### src/rtl/if_stage_if.sv
// Instruction-memory request/response bus between the fetch stage and imem.
// Single outstanding request: req/addr until gnt, then one in-order rvalid/rdata.
interface if_stage_if;
  logic        imem_req;
  logic [31:0] imem_addr;
  logic        imem_gnt;
  logic        imem_rvalid;
  logic [31:0] imem_rdata;

  modport master (
    output imem_req,
    output imem_addr,
    input  imem_gnt,
    input  imem_rvalid,
    input  imem_rdata
  );

  modport slave (
    input  imem_req,
    input  imem_addr,
    output imem_gnt,
    output imem_rvalid,
    output imem_rdata
  );
endinterface

### src/rtl/if_stage.sv
// Instruction-fetch stage: owns the PC, fetches over the imem bus, and feeds
// id_stage through the IF/ID register with a one-entry skid and redirect kill.
module if_stage #(
    parameter logic [31:0] RESET_PC = 32'h0000_0000,
    parameter logic [31:0] NOP_INST = 32'h0000_0013
) (
    input  logic              clk,
    input  logic              reset,
    input  logic              stall,
    input  logic              redirect,
    input  logic [31:0]       redirect_pc,
    if_stage_if.master        imem,
    output logic [31:0]       inst,
    output logic [31:0]       inst_pc,
    output logic              inst_valid
);

    typedef enum logic [1:0] {
        IDLE = 2'd0,
        REQ  = 2'd1,
        WAIT = 2'd2,
        HOLD = 2'd3
    } state_e;

    state_e      state_q;
    logic [31:0] pc_q;
    logic [31:0] fetch_pc_q;
    logic        kill_q;
    logic [31:0] skid_q;
    logic [31:0] skid_pc_q;
    logic        req_q;
    logic [31:0] addr_q;
    logic [31:0] inst_q;
    logic [31:0] inst_pc_q;
    logic        valid_q;

    logic [31:0] redir_pc;
    logic        consume;

    assign redir_pc = {redirect_pc[31:2], 2'b00};
    assign consume  = valid_q & ~stall;

    assign imem.imem_req  = req_q;
    assign imem.imem_addr = addr_q;
    assign inst           = inst_q;
    assign inst_pc        = inst_pc_q;
    assign inst_valid     = valid_q;

    // Outputs are registered: every transition into REQ loads req/addr together
    // with the state, so the address is presented the cycle after the decision.
    always_ff @(posedge clk or posedge reset) begin
        if (reset) begin
            state_q    <= IDLE;
            pc_q       <= RESET_PC;
            fetch_pc_q <= '0;
            kill_q     <= 1'b0;
            skid_q     <= '0;
            skid_pc_q  <= '0;
            req_q      <= 1'b0;
            addr_q     <= RESET_PC;
            inst_q     <= NOP_INST;
            inst_pc_q  <= '0;
            valid_q    <= 1'b0;
        end else if (redirect) begin
            pc_q      <= redir_pc;
            valid_q   <= 1'b0;
            inst_q    <= NOP_INST;
            skid_q    <= '0;
            skid_pc_q <= '0;
            unique case (state_q)
                REQ: begin
                    if (imem.imem_gnt) begin
                        // Granted fetch is for the old path; its response must be dropped.
                        kill_q  <= 1'b1;
                        req_q   <= 1'b0;
                        state_q <= WAIT;
                    end else begin
                        req_q   <= 1'b1;
                        addr_q  <= redir_pc;
                        state_q <= REQ;
                    end
                end
                WAIT: begin
                    if (imem.imem_rvalid) begin
                        kill_q  <= 1'b0;
                        req_q   <= 1'b1;
                        addr_q  <= redir_pc;
                        state_q <= REQ;
                    end else begin
                        kill_q  <= 1'b1;
                    end
                end
                default: begin
                    req_q   <= 1'b1;
                    addr_q  <= redir_pc;
                    state_q <= REQ;
                end
            endcase
        end else begin
            if (consume) begin
                valid_q <= 1'b0;
                inst_q  <= NOP_INST;
            end
            unique case (state_q)
                IDLE: begin
                    req_q   <= 1'b1;
                    addr_q  <= pc_q;
                    state_q <= REQ;
                end
                REQ: begin
                    if (imem.imem_gnt) begin
                        fetch_pc_q <= pc_q;
                        pc_q       <= pc_q + 32'd4;
                        req_q      <= 1'b0;
                        state_q    <= WAIT;
                    end
                end
                WAIT: begin
                    if (imem.imem_rvalid) begin
                        if (kill_q) begin
                            kill_q  <= 1'b0;
                            req_q   <= 1'b1;
                            addr_q  <= pc_q;
                            state_q <= REQ;
                        end else if (!valid_q || !stall) begin
                            inst_q    <= imem.imem_rdata;
                            inst_pc_q <= fetch_pc_q;
                            valid_q   <= 1'b1;
                            req_q     <= 1'b1;
                            addr_q    <= pc_q;
                            state_q   <= REQ;
                        end else begin
                            skid_q    <= imem.imem_rdata;
                            skid_pc_q <= fetch_pc_q;
                            state_q   <= HOLD;
                        end
                    end
                end
                HOLD: begin
                    if (!stall) begin
                        inst_q    <= skid_q;
                        inst_pc_q <= skid_pc_q;
                        valid_q   <= 1'b1;
                        skid_q    <= '0;
                        skid_pc_q <= '0;
                        req_q     <= 1'b1;
                        addr_q    <= pc_q;
                        state_q   <= REQ;
                    end
                end
                default: state_q <= IDLE;
            endcase
        end
    end

endmodule

### src/flat_wrapper.sv
// flat-port wrapper written by rule: the top's interface ports become plain ports
module if_stage_flat 
#(
    parameter logic [31:0] RESET_PC = 32'h0000_0000,
    parameter logic [31:0] NOP_INST = 32'h0000_0013
)
  (clk, reset, stall, redirect, redirect_pc, inst, inst_pc, inst_valid, imem_imem_req, imem_imem_addr, imem_imem_gnt, imem_imem_rvalid, imem_imem_rdata);
  if_stage_if imem_i ();
  input  logic clk;
  input  logic reset;
  input  logic stall;
  input  logic redirect;
  input  logic [31:0] redirect_pc;
  output logic [31:0] inst;
  output logic [31:0] inst_pc;
  output logic inst_valid;
  output wire logic [$bits(imem_i.imem_req)-1:0] imem_imem_req;
  output wire logic [$bits(imem_i.imem_addr)-1:0] imem_imem_addr;
  input wire logic [$bits(imem_i.imem_gnt)-1:0] imem_imem_gnt;
  input wire logic [$bits(imem_i.imem_rvalid)-1:0] imem_imem_rvalid;
  input wire logic [$bits(imem_i.imem_rdata)-1:0] imem_imem_rdata;
  assign imem_imem_req = imem_i.imem_req;
  assign imem_imem_addr = imem_i.imem_addr;
  assign imem_i.imem_gnt = imem_imem_gnt;
  assign imem_i.imem_rvalid = imem_imem_rvalid;
  assign imem_i.imem_rdata = imem_imem_rdata;
  if_stage #(.RESET_PC(RESET_PC), .NOP_INST(NOP_INST)) u_core (.clk(clk), .reset(reset), .stall(stall), .redirect(redirect), .redirect_pc(redirect_pc), .imem(imem_i), .inst(inst), .inst_pc(inst_pc), .inst_valid(inst_valid));
endmodule
### config.mk
export PLATFORM = asap7
export DESIGN_NAME = if_stage_flat
export DESIGN_NICKNAME = d
export VERILOG_FILES = /design/src/rtl/if_stage_if.sv /design/src/rtl/if_stage.sv /design/src/flat_wrapper.sv
export SDC_FILE = /design/constraint.sdc
export NUM_CORES = 1
export LEC_CHECK = 0
export ABC_AREA = 1
export BUFFER_PORTS_ARGS = -buffer_cell BUFx4_ASAP7_75t_R
export CELL_PAD_IN_SITES_DETAIL_PLACEMENT = 0
export CELL_PAD_IN_SITES_GLOBAL_PLACEMENT = 1
export CORE_UTILIZATION = 51
export CORNER = TC
export DETAILED_ROUTE_END_ITERATION = 7
export PLACE_DENSITY = 0.86
export SLEW_MARGIN = 40
export SYNTH_ARGS = -nofsm -noshare
export SYNTH_HDL_FRONTEND = slang
export SYNTH_SLANG_ARGS = --single-unit
export TNS_END_PERCENT = 5
### constraint.sdc
# times in ps, capacitances in fF
create_clock -name clk -period 2330 [get_ports clk]
set_input_delay 349.5 -clock clk [delete_from_list [all_inputs] [get_ports clk]]
set_output_delay 349.5 -clock clk [all_outputs]
set_load 5 [all_outputs]
* Word-level counts from Yosys, hierarchy flattened *
Index checks and enable logic that the tools add are counted.

word-level totals
  register bits after elaboration = 229

cells by class
  reductions and logical operators = 20
  equality and inequality tests = 15
  muxes and demuxes = 68
  bitwise logic cells = 3
  add/subtract/negate cells = 1

operators with widths
  operator               count
  $mux 32                29
  $pmux 32 s2            5
  $pmux 32 s3            1
  $add 32x3->32 const B  1
  $ne 3x3->1 const B     7
  $mux 1                 19
  $mux 2                 8
  $reduce_bool 2->1      6
  $reduce_and 5->1       2
  $pmux 2 s4             1
  $reduce_and 4->1       2
  $ne 2x2->1 const B     3
  $pmux 1 s2             3
  $reduce_and 3->1       2
  $reduce_and 6->1       1
  $eq 2x2->1 const B     2
  $ne 4x2->1 const B     1
  $pmux 1 s4             1
  $pmux 2 s2             1
  $reduce_bool 4->1      1
  $reduce_bool 3->1      1
  $eq 2x1->1 const B     1
  $logic_not 1->1        2
  $logic_not 2->1        1
  5 further kinds        6

* Longest topological paths before layout *
Gate-level depths: netlist of the first run.

  word-level depth = 8
  mapped depth = 10
  depth with buffers taken out = 9

* Worst setup path before layout of the first run *
OpenSTA, ideal clock, no wires.

  path kind = input port to flip-flop
  start = input stall
  end = register u_core.inst_pc_q[10] (netlist: u_core.inst_pc[10])
  path slack = 1735.7 ps
  arrival time = 567.4 ps
  cell stages on the path = 9
  library setup time = 26.9 ps
  cell sequence = BUFx2 INVx1 AND2x4 INVx1 OAI21x1 AND2x2 BUFx3 BUFx2 OAI21x1

on the way
  word-level cells in the longest chain between the ends = 4

RTL lines
  element                         line                source
  start: declaration              flat_wrapper.sv:11  input logic stall;
  $logic_not 1->1                 if_stage.sv:125     end else if (!valid_q || !stall) begin
  $logic_or 1x1->1                if_stage.sv:125
  $ne 2x1->1 (no line)            --
  $reduce_and 6->1 (no line) (*)  --
  end signal: assignment          if_stage.sv:127     inst_pc_q <= fetch_pc_q;
  end signal: assignment          if_stage.sv:142     inst_pc_q <= skid_pc_q;
  end: declaration                if_stage.sv:34      logic [31:0] inst_pc_q;

Mark *: on every way between the ends. The rest lies on a longest branch, timed or not.
A chain may end at the register's enable or synchronous reset.

* Worst setup path after layout of the first run *
  start = input stall
  end = register u_core.skid_pc_q[12]

on the way
  word-level cells in the longest chain between the ends = 4

RTL lines
  element                         line             source
  $logic_not 1->1                 if_stage.sv:125
  $logic_or 1x1->1                if_stage.sv:125
  $ne 3x3->1 (no line)            --
  $reduce_and 5->1 (no line) (*)  --
  end signal: assignment          if_stage.sv:134  skid_pc_q <= fetch_pc_q;
  end: declaration                if_stage.sv:30   logic [31:0] skid_pc_q;

Marks and branches as above.

==> results of run 1 <==
==> layer usage <==
| metal | wire length, um | global-route usage | part of all wire |
|---|---|---|---|
| M5 | 126 | 0.0232 | 0.029 |
| M6 | 0 | 0 | 0 |
| M2 | 1760 | 0.292 | 0.41 |
| M7 | 0 | 0 | 0 |
| M3 | 1940 | 0.201 | 0.45 |
| M4 | 454 | 0.0278 | 0.11 |
==> logic make-up (layout without fill, tap and decap cells) <==
group	after synthesis	after routing	share of synthesized area
simple gates	555	555	0.253
compound gates	411	411	0.226
buf+inv	326	469	0.0898
flops	222	222	0.429
xor+xnor	3	3	0.00245
other cells	1	222	0.000223
==> per-stage QoR <==
step / area (um2) / hold slack (ps)
final: 233 / 55.9
after global routing: 233 / 57.6
after CTS: 229 / 56.3
after detailed placement: 222 / 56.5
after global placement: 220 / 55.9
after floorplan: 206 / 54.4
==> synth_stat cells, drive strengths merged <==
library cell and instances:
OR3 114, BUF 101, INV 225, XOR2 3, AO32 9, TIEHI 1, AND2 45, OA211 15
AOI211 1, AO21 139, NAND2 173, AND3 26, AOI221 3, AND4 9, AOI21 84, NOR2 177
NOR3 1, AO221 2, OR2 1, AOI22 6, DFFASRHQN 222, OR4 3, OAI22 7, OA21 26
OAI21 119, NAND3 6
==> area by class of cell <==
class / instances / area (um2) / area share
Multi-Input combinational cell: 969 / 94.3 / 0.405
Clock buffer: 47 / 6.88 / 0.0296
Tap cell: 144 / 4.20 / 0.0180
Sequential cell: 222 / 84.2 / 0.361
Timing Repair Buffer: 197 / 23.6 / 0.102
Tie cell: 222 / 9.71 / 0.0417
Inverter: 225 / 9.94 / 0.0427
==> worst max-delay path by stage <==
| stage | slack (ps) | to | start | depth (start not counted) |
|---|---|---|---|---|
| after floorplan | 1134 | u_core.inst[0] | reset | 1 |
| final | 1459 | u_core.skid_pc_q[12] | stall | 10 |
| after detailed placement | 1382 | u_core.skid_pc_q[20] | stall | 10 |
| after global placement | 1335 | u_core.skid_pc_q[20] | redirect | 8 |
| after CTS | 1486 | u_core.skid_pc_q[20] | stall | 10 |
| after global routing | 1451 | u_core.skid_pc_q[12] | stall | 10 |
==> registers in the layout (all words and copies together) (netlist names) <==
signal,flops
u_core.inst,32
u_core.fetch_pc_q,30
u_core.skid_pc_q,31
u_core.inst_valid,1
u_core.skid_q,32
u_core.imem.imem_addr,31
u_core.state_q,2
u_core.kill_q,1
u_core.inst_pc,31
u_core.pc_q,30
u_core.imem.imem_req,1
==> power groups by stage <==
stage | clock network [mW] | registers (mW) | logic (mW)
after floorplan | 0 | 0.189 | 0.230
after global placement | 0 | 0.194 | 0.273
after detailed placement | 0 | 0.195 | 0.279
after CTS | 0.0952 | 0.192 | 0.280
after global routing | 0.0993 | 0.195 | 0.303
final | 0.0939 | 0.192 | 0.289
==> impl_results.md, run 1 <==
- Final worst path period share: 0.374
- Critical Path RT: 2417 ps
- Fin worst setup slack: 1459 ps
- Height of the die: 21.6 um
- Inserted Diodes: 0
- Worst Min Path Start: u_core.skid_q[29]
- Vias in the first global route: 12800
- Maximum single-stage delay on the critical path: between 80 and 90 ps
- Internal Dissipation: approximately 0.33 mW
- Clk_skew: roughly 6.9 ps
- Library cell used as clock root buffer: BUFx4
- Setup repair after global routing missed its margin: false
- Warnings from Yosys: 1
- Sequential area share after synthesis: 0.429
- Std cell rows: 72
- Sw frac: 0.428
- Relative slew slack: 0.350
- Number of nets in the final layout: 1936
- Clock tree sinks: about 220
- Number of antenna-violating nets in the routed design: 0
- Shortest period the worst path allows: around 870 ps
- Top Family by Delay on Critical Path: buffers and inverters
- Share of power burned in combinational logic: 0.503
- Die extent in x: about 22 um
- Series of cell instances along the critical path: BUFx4, INVx1, OR3x1, NAND2x2, NOR2x2, BUFx12, BUFx12, BUFx4, NOR2x1, AOI21x1
- Class of the most critical hold timing path: flip-flop to flip-flop
- Routability congestion estimate from global placement: 0.572
- CTS tree: done
- Number of hold violations in the final report: 0
- Share of the core filled with cells: 0.613
- Count of routing violations after the opening detailed-route iteration: 321
- Area grow syn2layout: 18.7%
- Synth Instances: roughly 1500
- Avg Synthesized Cell Area: 0.129 um2
- Source-to-sink clock delay at the later pin of the worst-skew pair: 101 ps
- Worst Max-Slew Pin Slew: between 200 and 250 ps
- Leakage component of the power: ~170 nW
- Top cell type's share of synthesized area: 0.429
- Setup TNS after final layout: 0 ps
- Hold path endpoint: u_core.skid_q[29]
- Final Max Slew Viols: 0
- Worst Path Arrival: ~960 ps
- Core region area: around 380 um2
- Pin count of the biggest net entering global routing: about 150
- First-pass GRT wire length: around 6700 um
- CTS H-tree depth: 1
- Power Density: around 2500 mW/mm2
- Ratio of cells with drive above 1 in the final layout: 0.182
- Type of the setup path with the least slack: input port to flip-flop
- R2R setup slack: 1599 ps
- Count of cells resized by post-cts repair: 0
- Max-cap violations: 0
- Maximum count of clock buffers along a single path: 3
- Number of instances in the placed design: ~2000
- Largest area contributor in the netlist: DFFASRHQNx1
- Routed vias: 14300
- Post-place setup slack: about 1400 ps
- Count of unique library cells instantiated by Yosys: 34
- Number of cells in the finished layout apart from fillers: around 2000
- IO Count: 168
- Number of optimization iterations in the first detailed-route pass: 3
- Worst-path maximum fanout: between 50 and 60
- Peak Freq: between 1000 and 1500 MHz
- GRT Resource Usage Total: 0.110
- Cell depth of the worst min-delay path: 1
- Top cells by area, synth: DFFASRHQNx1 (43%), NOR2x1 (7.8%), NAND2x1 (7.6%), OAI21x1 (7.1%), AO21x1 (6.2%)
- Fill cell total of the finished layout: ~2100
- Routed wire length per instance: about 2.1 um
- Die area: 467 um2
- Grt total ovfl: 0
- Critical register-to-register path startpoint: u_core.state_q[1]
- Launching element type of the critical path: input port
- Most used cells in the layout excluding fill and tap cells: DFFASRHQNx1 (222), TIEHIx1 (222), INVx1 (221), NOR2x1 (175), NAND2x1 (170)
- Starting density of the core: 0.516
- Final setup violation count: 0
- Worst IR Drop VDD: just over 800 uV
- Switching power of the nets: around 0.25 mW
- Pwr Total: roughly 0.58 mW
- Worst Path Buf+Inv: 5
- Power share of the clock group: 0.163
- Part of the power in registers: 0.334
- Mapped Area: slightly below 200 um2
- Total wirelength of the detailed-routed design: between 4000 and 5000 um
- Endpoint type of the worst setup path: flip-flop
- Number of CTS-inserted buffers: 29
- CTS clock-pin slew for the worst setup and hold paths: approximately 14 ps
- Worst reg2reg endpoint: u_core.skid_pc_q[12]
- # hold bufs at CTS: 0
- Total half-perimeter wirelength after legalization and detailed placement: 2920 um
- Avg Vias per Cell: between 7 and 8
- CP max stage cell: INVx1
- Run status: finished clean
- R2R depth: 11
- Post-CTS repair timing setup buffer count: 0
- Number of port buffers: between 150 and 200
- DRC Markers: 0
- Flip-flop and latch count after synthesis: approximately 220
(Power assumes the default switching activity.)
==> inputs of run 2 (changes only) <==
CORE_UTILIZATION = 43   (was 51)
PLACE_DENSITY = 0.77   (was 0.86)
clock period = 710 ps   (was 2330 ps; I/O delays follow)
==> impl_results.md, run 2 (synthesis gave the netlist of run 1 again) <==
- Total wirelength of the detailed-routed design: roughly 4400 um
- Library cell used as clock root buffer: BUFx8
- Class of the most critical hold timing path: input port to async pin
- Relative slew slack: 0.411
- Post-CTS repair timing setup buffer count: 0
- Peak Freq: around 1800 MHz
- GRT Resource Usage Total: 0.0977
- CTS tree: done
- First-pass GRT wire length: slightly below 7000 um
- Final Max Slew Viols: 0
- IO Count: 168
- Setup repair after global routing missed its margin: false
- Maximum count of clock buffers along a single path: 3
- Die extent in x: approximately 23 um
- Launching element type of the critical path: flip-flop
- Critical Path RT: 767 ps
- Number of cells in the finished layout apart from fillers: between 2000 and 2500
- Inserted Diodes: 0
- Source-to-sink clock delay at the later pin of the worst-skew pair: 83 ps
- Type of the setup path with the least slack: flip-flop to flip-flop
- Std cell rows: 78
- Endpoint type of the worst setup path: flip-flop
- Count of cells resized by post-cts repair: 0
- Pwr Total: 1.87 mW
- Height of the die: about 23 um
- # hold bufs at CTS: 0
- Routability congestion estimate from global placement: 0.587
- Starting density of the core: 0.437
- Final setup violation count: 0
- CTS H-tree depth: 1
- Number of nets in the final layout: just under 2000
- Routed wire length per instance: between 2 and 2.5 um
- Number of antenna-violating nets in the routed design: 0
- Worst Max-Slew Pin Slew: between 150 and 200 ps
- Leakage component of the power: approximately 170 nW
- Number of optimization iterations in the first detailed-route pass: 4
- Power Density: between 8000 and 9000 mW/mm2
- DRC Markers: 0
- Ratio of cells with drive above 1 in the final layout: 0.172
- Grt total ovfl: 0
- Clk_skew: ~8.7 ps
- Number of port buffers: between 150 and 200
- Fin worst setup slack: roughly 150 ps
- Routed vias: ~14000
- Area grow syn2layout: 18.5%
- Final worst path period share: 0.786
- Avg Vias per Cell: 7.04
- Run status: finished clean
- Number of CTS-inserted buffers: 15
- Worst-path maximum fanout: 48
- Number of instances in the placed design: about 2000
- Post-place setup slack: 135 ps
- Clock tree sinks: 222
- Total half-perimeter wirelength after legalization and detailed placement: 2990 um
- Pin count of the biggest net entering global routing: about 140
- Worst hold slack across all endpoints: approximately 33 ps
- Setup TNS after final layout: 0 ps
- Count of routing violations after the opening detailed-route iteration: between 300 and 400
- Max-cap violations: 0
- Worst Path Arrival: around 600 ps
- Most used cells in the layout excluding fill and tap cells: DFFASRHQNx1 (222), TIEHIx1 (222), INVx1 (221), NOR2x1 (175), NAND2x1 (170)
- Number of hold violations in the final report: 0
- Shortest period the worst path allows: 558 ps
- Worst IR Drop VDD: just under 3000 uV
- Vias in the first global route: 12800
- Core region area: roughly 450 um2
- CTS clock-pin slew for the worst setup and hold paths: between 15 and 20 ps
- Die area: roughly 550 um2
==> run 2: changes by cell type in the layout (fill, tap and decap cells not counted), moves of 2 or more <==
cell / before / now
BUFx8: 33 / 4
BUFx2: 11 / 0
BUFx16f: 10 / 17
BUFx10: 1 / 7
BUFx24: 2 / 6
BUFx4: 169 / 165
BUFx3: 7 / 9
INVx3: 1 / 3
==> run 2: per-layer routing <==
| metal | global-route usage | wire length [um] |
|---|---|---|
| M2 | 0.264 | 1920 |
| M3 | 0.180 | 1980 |
| M4 | 0.0219 | 398 |
| M5 | 0.0157 | 114 |
| M6 | 0 | 0 |
| M7 | 0 | 0 |
==> run 2: layout make-up <==
class	instances	area, um2
clock buffer	21	5.57
fill	2469	217
sequential	222	84.2
timing repair buffer	197	24.0
tap	156	4.55
inverter	225	9.97
clock inverter	3	0.233
multi-input combinational	969	94.3
tie	222	9.71
==> run 2: path summary, 6_finish.rpt <==
| path | endpoint | slack (ps) | start | cells after the start |
|---|---|---|---|---|
| min | u_core.skid_q[1] | 33 | reset | 2 |
| max | u_core.inst_pc[17] | 152 | u_core.state_q[1] | 8 |
| min reg2reg | u_core.skid_q[12] | 56 | u_core.skid_q[12] | 1 |
| max in group asynchronous | u_core.inst_pc[20] | 461 | reset | 6 |
| max reg2reg | u_core.inst_pc[17] | 152 | u_core.state_q[1] | 8 |
| min in group clk | u_core.kill_q | 41 | imem_imem_rvalid | 2 |
==> run 2: power by group <==
part           leakage [nW]  internal (mW)  total, mW  switching, mW
combinational           122          0.369      0.940          0.571
clock                  8.88          0.166      0.301          0.134
sequential             36.1          0.524      0.631          0.107
total                   167           1.06       1.87          0.812
==> run 2: metrics by stage <==
stage               instance area (um2)   util
global route                        233  0.518
CTS                                 227  0.505
finish                              233  0.518
detailed placement                  221  0.492
floorplan                           206      -
global placement                    221  0.492
==> run 2: worst max-delay path, stage by stage, from the launching register on <==
cell         delay [ps]
DFFASRHQNx1         110
INVx3                69
NAND2x1              69
OR3x1                57
OAI21x1              39
AND2x2               62
BUFx10               52
NAND2x1              22
OAI21x1              11
==> inputs of run 3 (changes only) <==
clock period = 510 ps   (was 710 ps; I/O delays follow)
==> impl_results.md, run 3 (synthesis gave the netlist of run 1 again) <==
- CTS H-tree depth: 1
- Count of routing violations after the opening detailed-route iteration: slightly below 300
- Total half-perimeter wirelength after legalization and detailed placement: between 3000 and 4000 um
- GRT Resource Usage Total: 0.0988
- Worst reg2reg endpoint: u_core.inst_pc[25]
- Fill cell total of the finished layout: between 2000 and 2500
- Launching element type of the critical path: flip-flop
- Std cell rows: 78
- Clk_skew: ~8.3 ps
- M3 wire length: between 2000 and 2500 um
- Most used cells in the layout excluding fill and tap cells: DFFASRHQNx1 (222), TIEHIx1 (222), INVx1 (221), NOR2x1 (175), NAND2x1 (170)
- Total routed wire length on the M2 layer: slightly below 2000 um
- Worst-path maximum fanout: 52
- Height of the die: 23.4 um
- Grt total ovfl: 0
- Die extent in x: between 20 and 25 um
- Routed vias: 14200
- Internal Dissipation: 1.44 mW
- Part of the power in registers: 0.340
- Share of power burned in combinational logic: 0.508
- Worst Max-Slew Pin Slew: around 170 ps
- Power share of the clock group: 0.152
- Final Max Slew Viols: 0
- Core region area: roughly 450 um2
- # hold bufs at CTS: 0
- R2R depth: 8
- Number of CTS-inserted buffers: 15
- Maximum count of clock buffers along a single path: 3
- Total cell area at the placement stage: 224 um2
- Number of nets in the final layout: between 1500 and 2000
- Run status: finished clean
- Source-to-sink clock delay at the later pin of the worst-skew pair: 86 ps
- Routability congestion estimate from global placement: between 0.5 and 0.6
- CP max stage cell: DFFASRHQNx1
- Pin count of the biggest net entering global routing: about 110
- Vias in the first global route: around 13000
- Final worst path period share: 0.828
- Total wirelength of the detailed-routed design: between 4000 and 5000 um
- Clock tree sinks: ~220
- IO Count: approximately 170
- CTS clock-pin slew for the worst setup and hold paths: 16 ps
- Type of the setup path with the least slack: flip-flop to flip-flop
- Setup repair after global routing missed its margin: false
- Die area: ~550 um2
- Inserted Diodes: 0
- Setup TNS after final layout: 0 ps
- Final setup violation count: 0
- DRC Markers: 0
- Top sig layer: M5
- R2R setup slack: slightly below 90 ps
- Endpoint type of the worst setup path: flip-flop
- Class of the most critical hold timing path: input port to async pin
- Number of hold violations in the final report: 0
- Critical register-to-register path startpoint: u_core.state_q[1]
- Maximum single-stage delay on the critical path: just under 90 ps
- Worst Path Arrival: roughly 480 ps
- Routed wire length per instance: between 2 and 2.5 um
- Sw frac: 0.441
- Number of optimization iterations in the first detailed-route pass: 4
- M4 wire length: 426 um
- Area grow syn2layout: 18.2%
- Number of antenna-violating nets in the routed design: 0
- Avg Vias per Cell: approximately 7
- Fin area: 232 um2
- Count of cells resized by post-cts repair: 0
- Series of cell instances along the critical path: INVx3, NAND2x1, OR3x1, OAI21x1, AND2x2, BUFx6f, NAND2x1, OAI21x1
- Number of port buffers: ~170
- Critical Path RT: around 570 ps
- Relative slew slack: 0.466
- Switching power of the nets: about 1.1 mW
- Peak Freq: about 2400 MHz
- Leakage component of the power: ~170 nW
- Power Density: around 11000 mW/mm2
- Worst IR Drop VDD: ~4500 uV
- First-pass GRT wire length: between 6000 and 7000 um
- Ratio of cells with drive above 1 in the final layout: 0.177
- Max-cap violations: 0
- Shortest period the worst path allows: roughly 420 ps
- Library cell used as clock root buffer: BUFx8
- Starting density of the core: 0.437
- CTS tree: done
- Post-CTS repair timing setup buffer count: 0
run 3: metal layers:
layer  GRT usage  up-vias
M7             0        -
M6             0        0
M5        0.0181        0
M4        0.0223      116
M3         0.184      767
M2         0.264     7984
M1             -     5339
run 3: stage by stage:
step	hold slack, ps	utilization	worst slack, ps	power (mW)	instances
2_1_floorplan	54.4	-	8.84	1.91	1739
3_3_place_gp	55.7	0.496	99.9	2.16	1989
3_5_place_dp	56.3	0.499	100	2.17	1994
4_1_cts	6.76	0.511	98.9	2.57	2018
5_1_grt	4.51	0.516	73.9	2.68	2026
6_report	9.77	0.516	87.6	2.57	2026
run 3: power by group through the flow:
stage	sequential [mW]	combinational, mW	clock [mW]
5_1_grt	0.889	1.37	0.414
2_1_floorplan	0.861	1.05	0
3_5_place_dp	0.889	1.29	0
3_3_place_gp	0.887	1.27	0
6_report	0.876	1.31	0.392
4_1_cts	0.878	1.29	0.399
run 3: critical path, delay by kind of cell (launching register included):
kind,cells,cell delay [ps]
AO/OA/AOI/OAI,2,53
buffers and inverters,2,92
flip-flops,1,88
AND/OR/NAND/NOR,4,124
run 3: area by class of cell:
type	count	area [um2]	area share
well taps	156	4.55	0.0196
flip-flops and latches	222	84.2	0.363
clock buffers	18	4.83	0.0208
multi-input cells	969	94.3	0.407
clock inverters	6	0.437	0.00189
tie cells	222	9.71	0.0419
repair buffers	208	23.8	0.103
inverters	225	9.97	0.0430
run 3: worst max path at each step:
stage / startpoint / endpoint / slack (ps) / cells past startpoint
2_1_floorplan: reset / u_core.inst[0] / 9 / 1
3_3_place_gp: redirect / u_core.inst_pc[17] / 100 / 7
3_5_place_dp: u_core.state_q[1] / u_core.imem.imem_addr[7] / 100 / 9
4_1_cts: u_core.state_q[1] / u_core.imem.imem_addr[27] / 99 / 9
5_1_grt: u_core.state_q[1] / u_core.inst_pc[25] / 74 / 8
6_report: u_core.state_q[1] / u_core.inst_pc[25] / 88 / 8
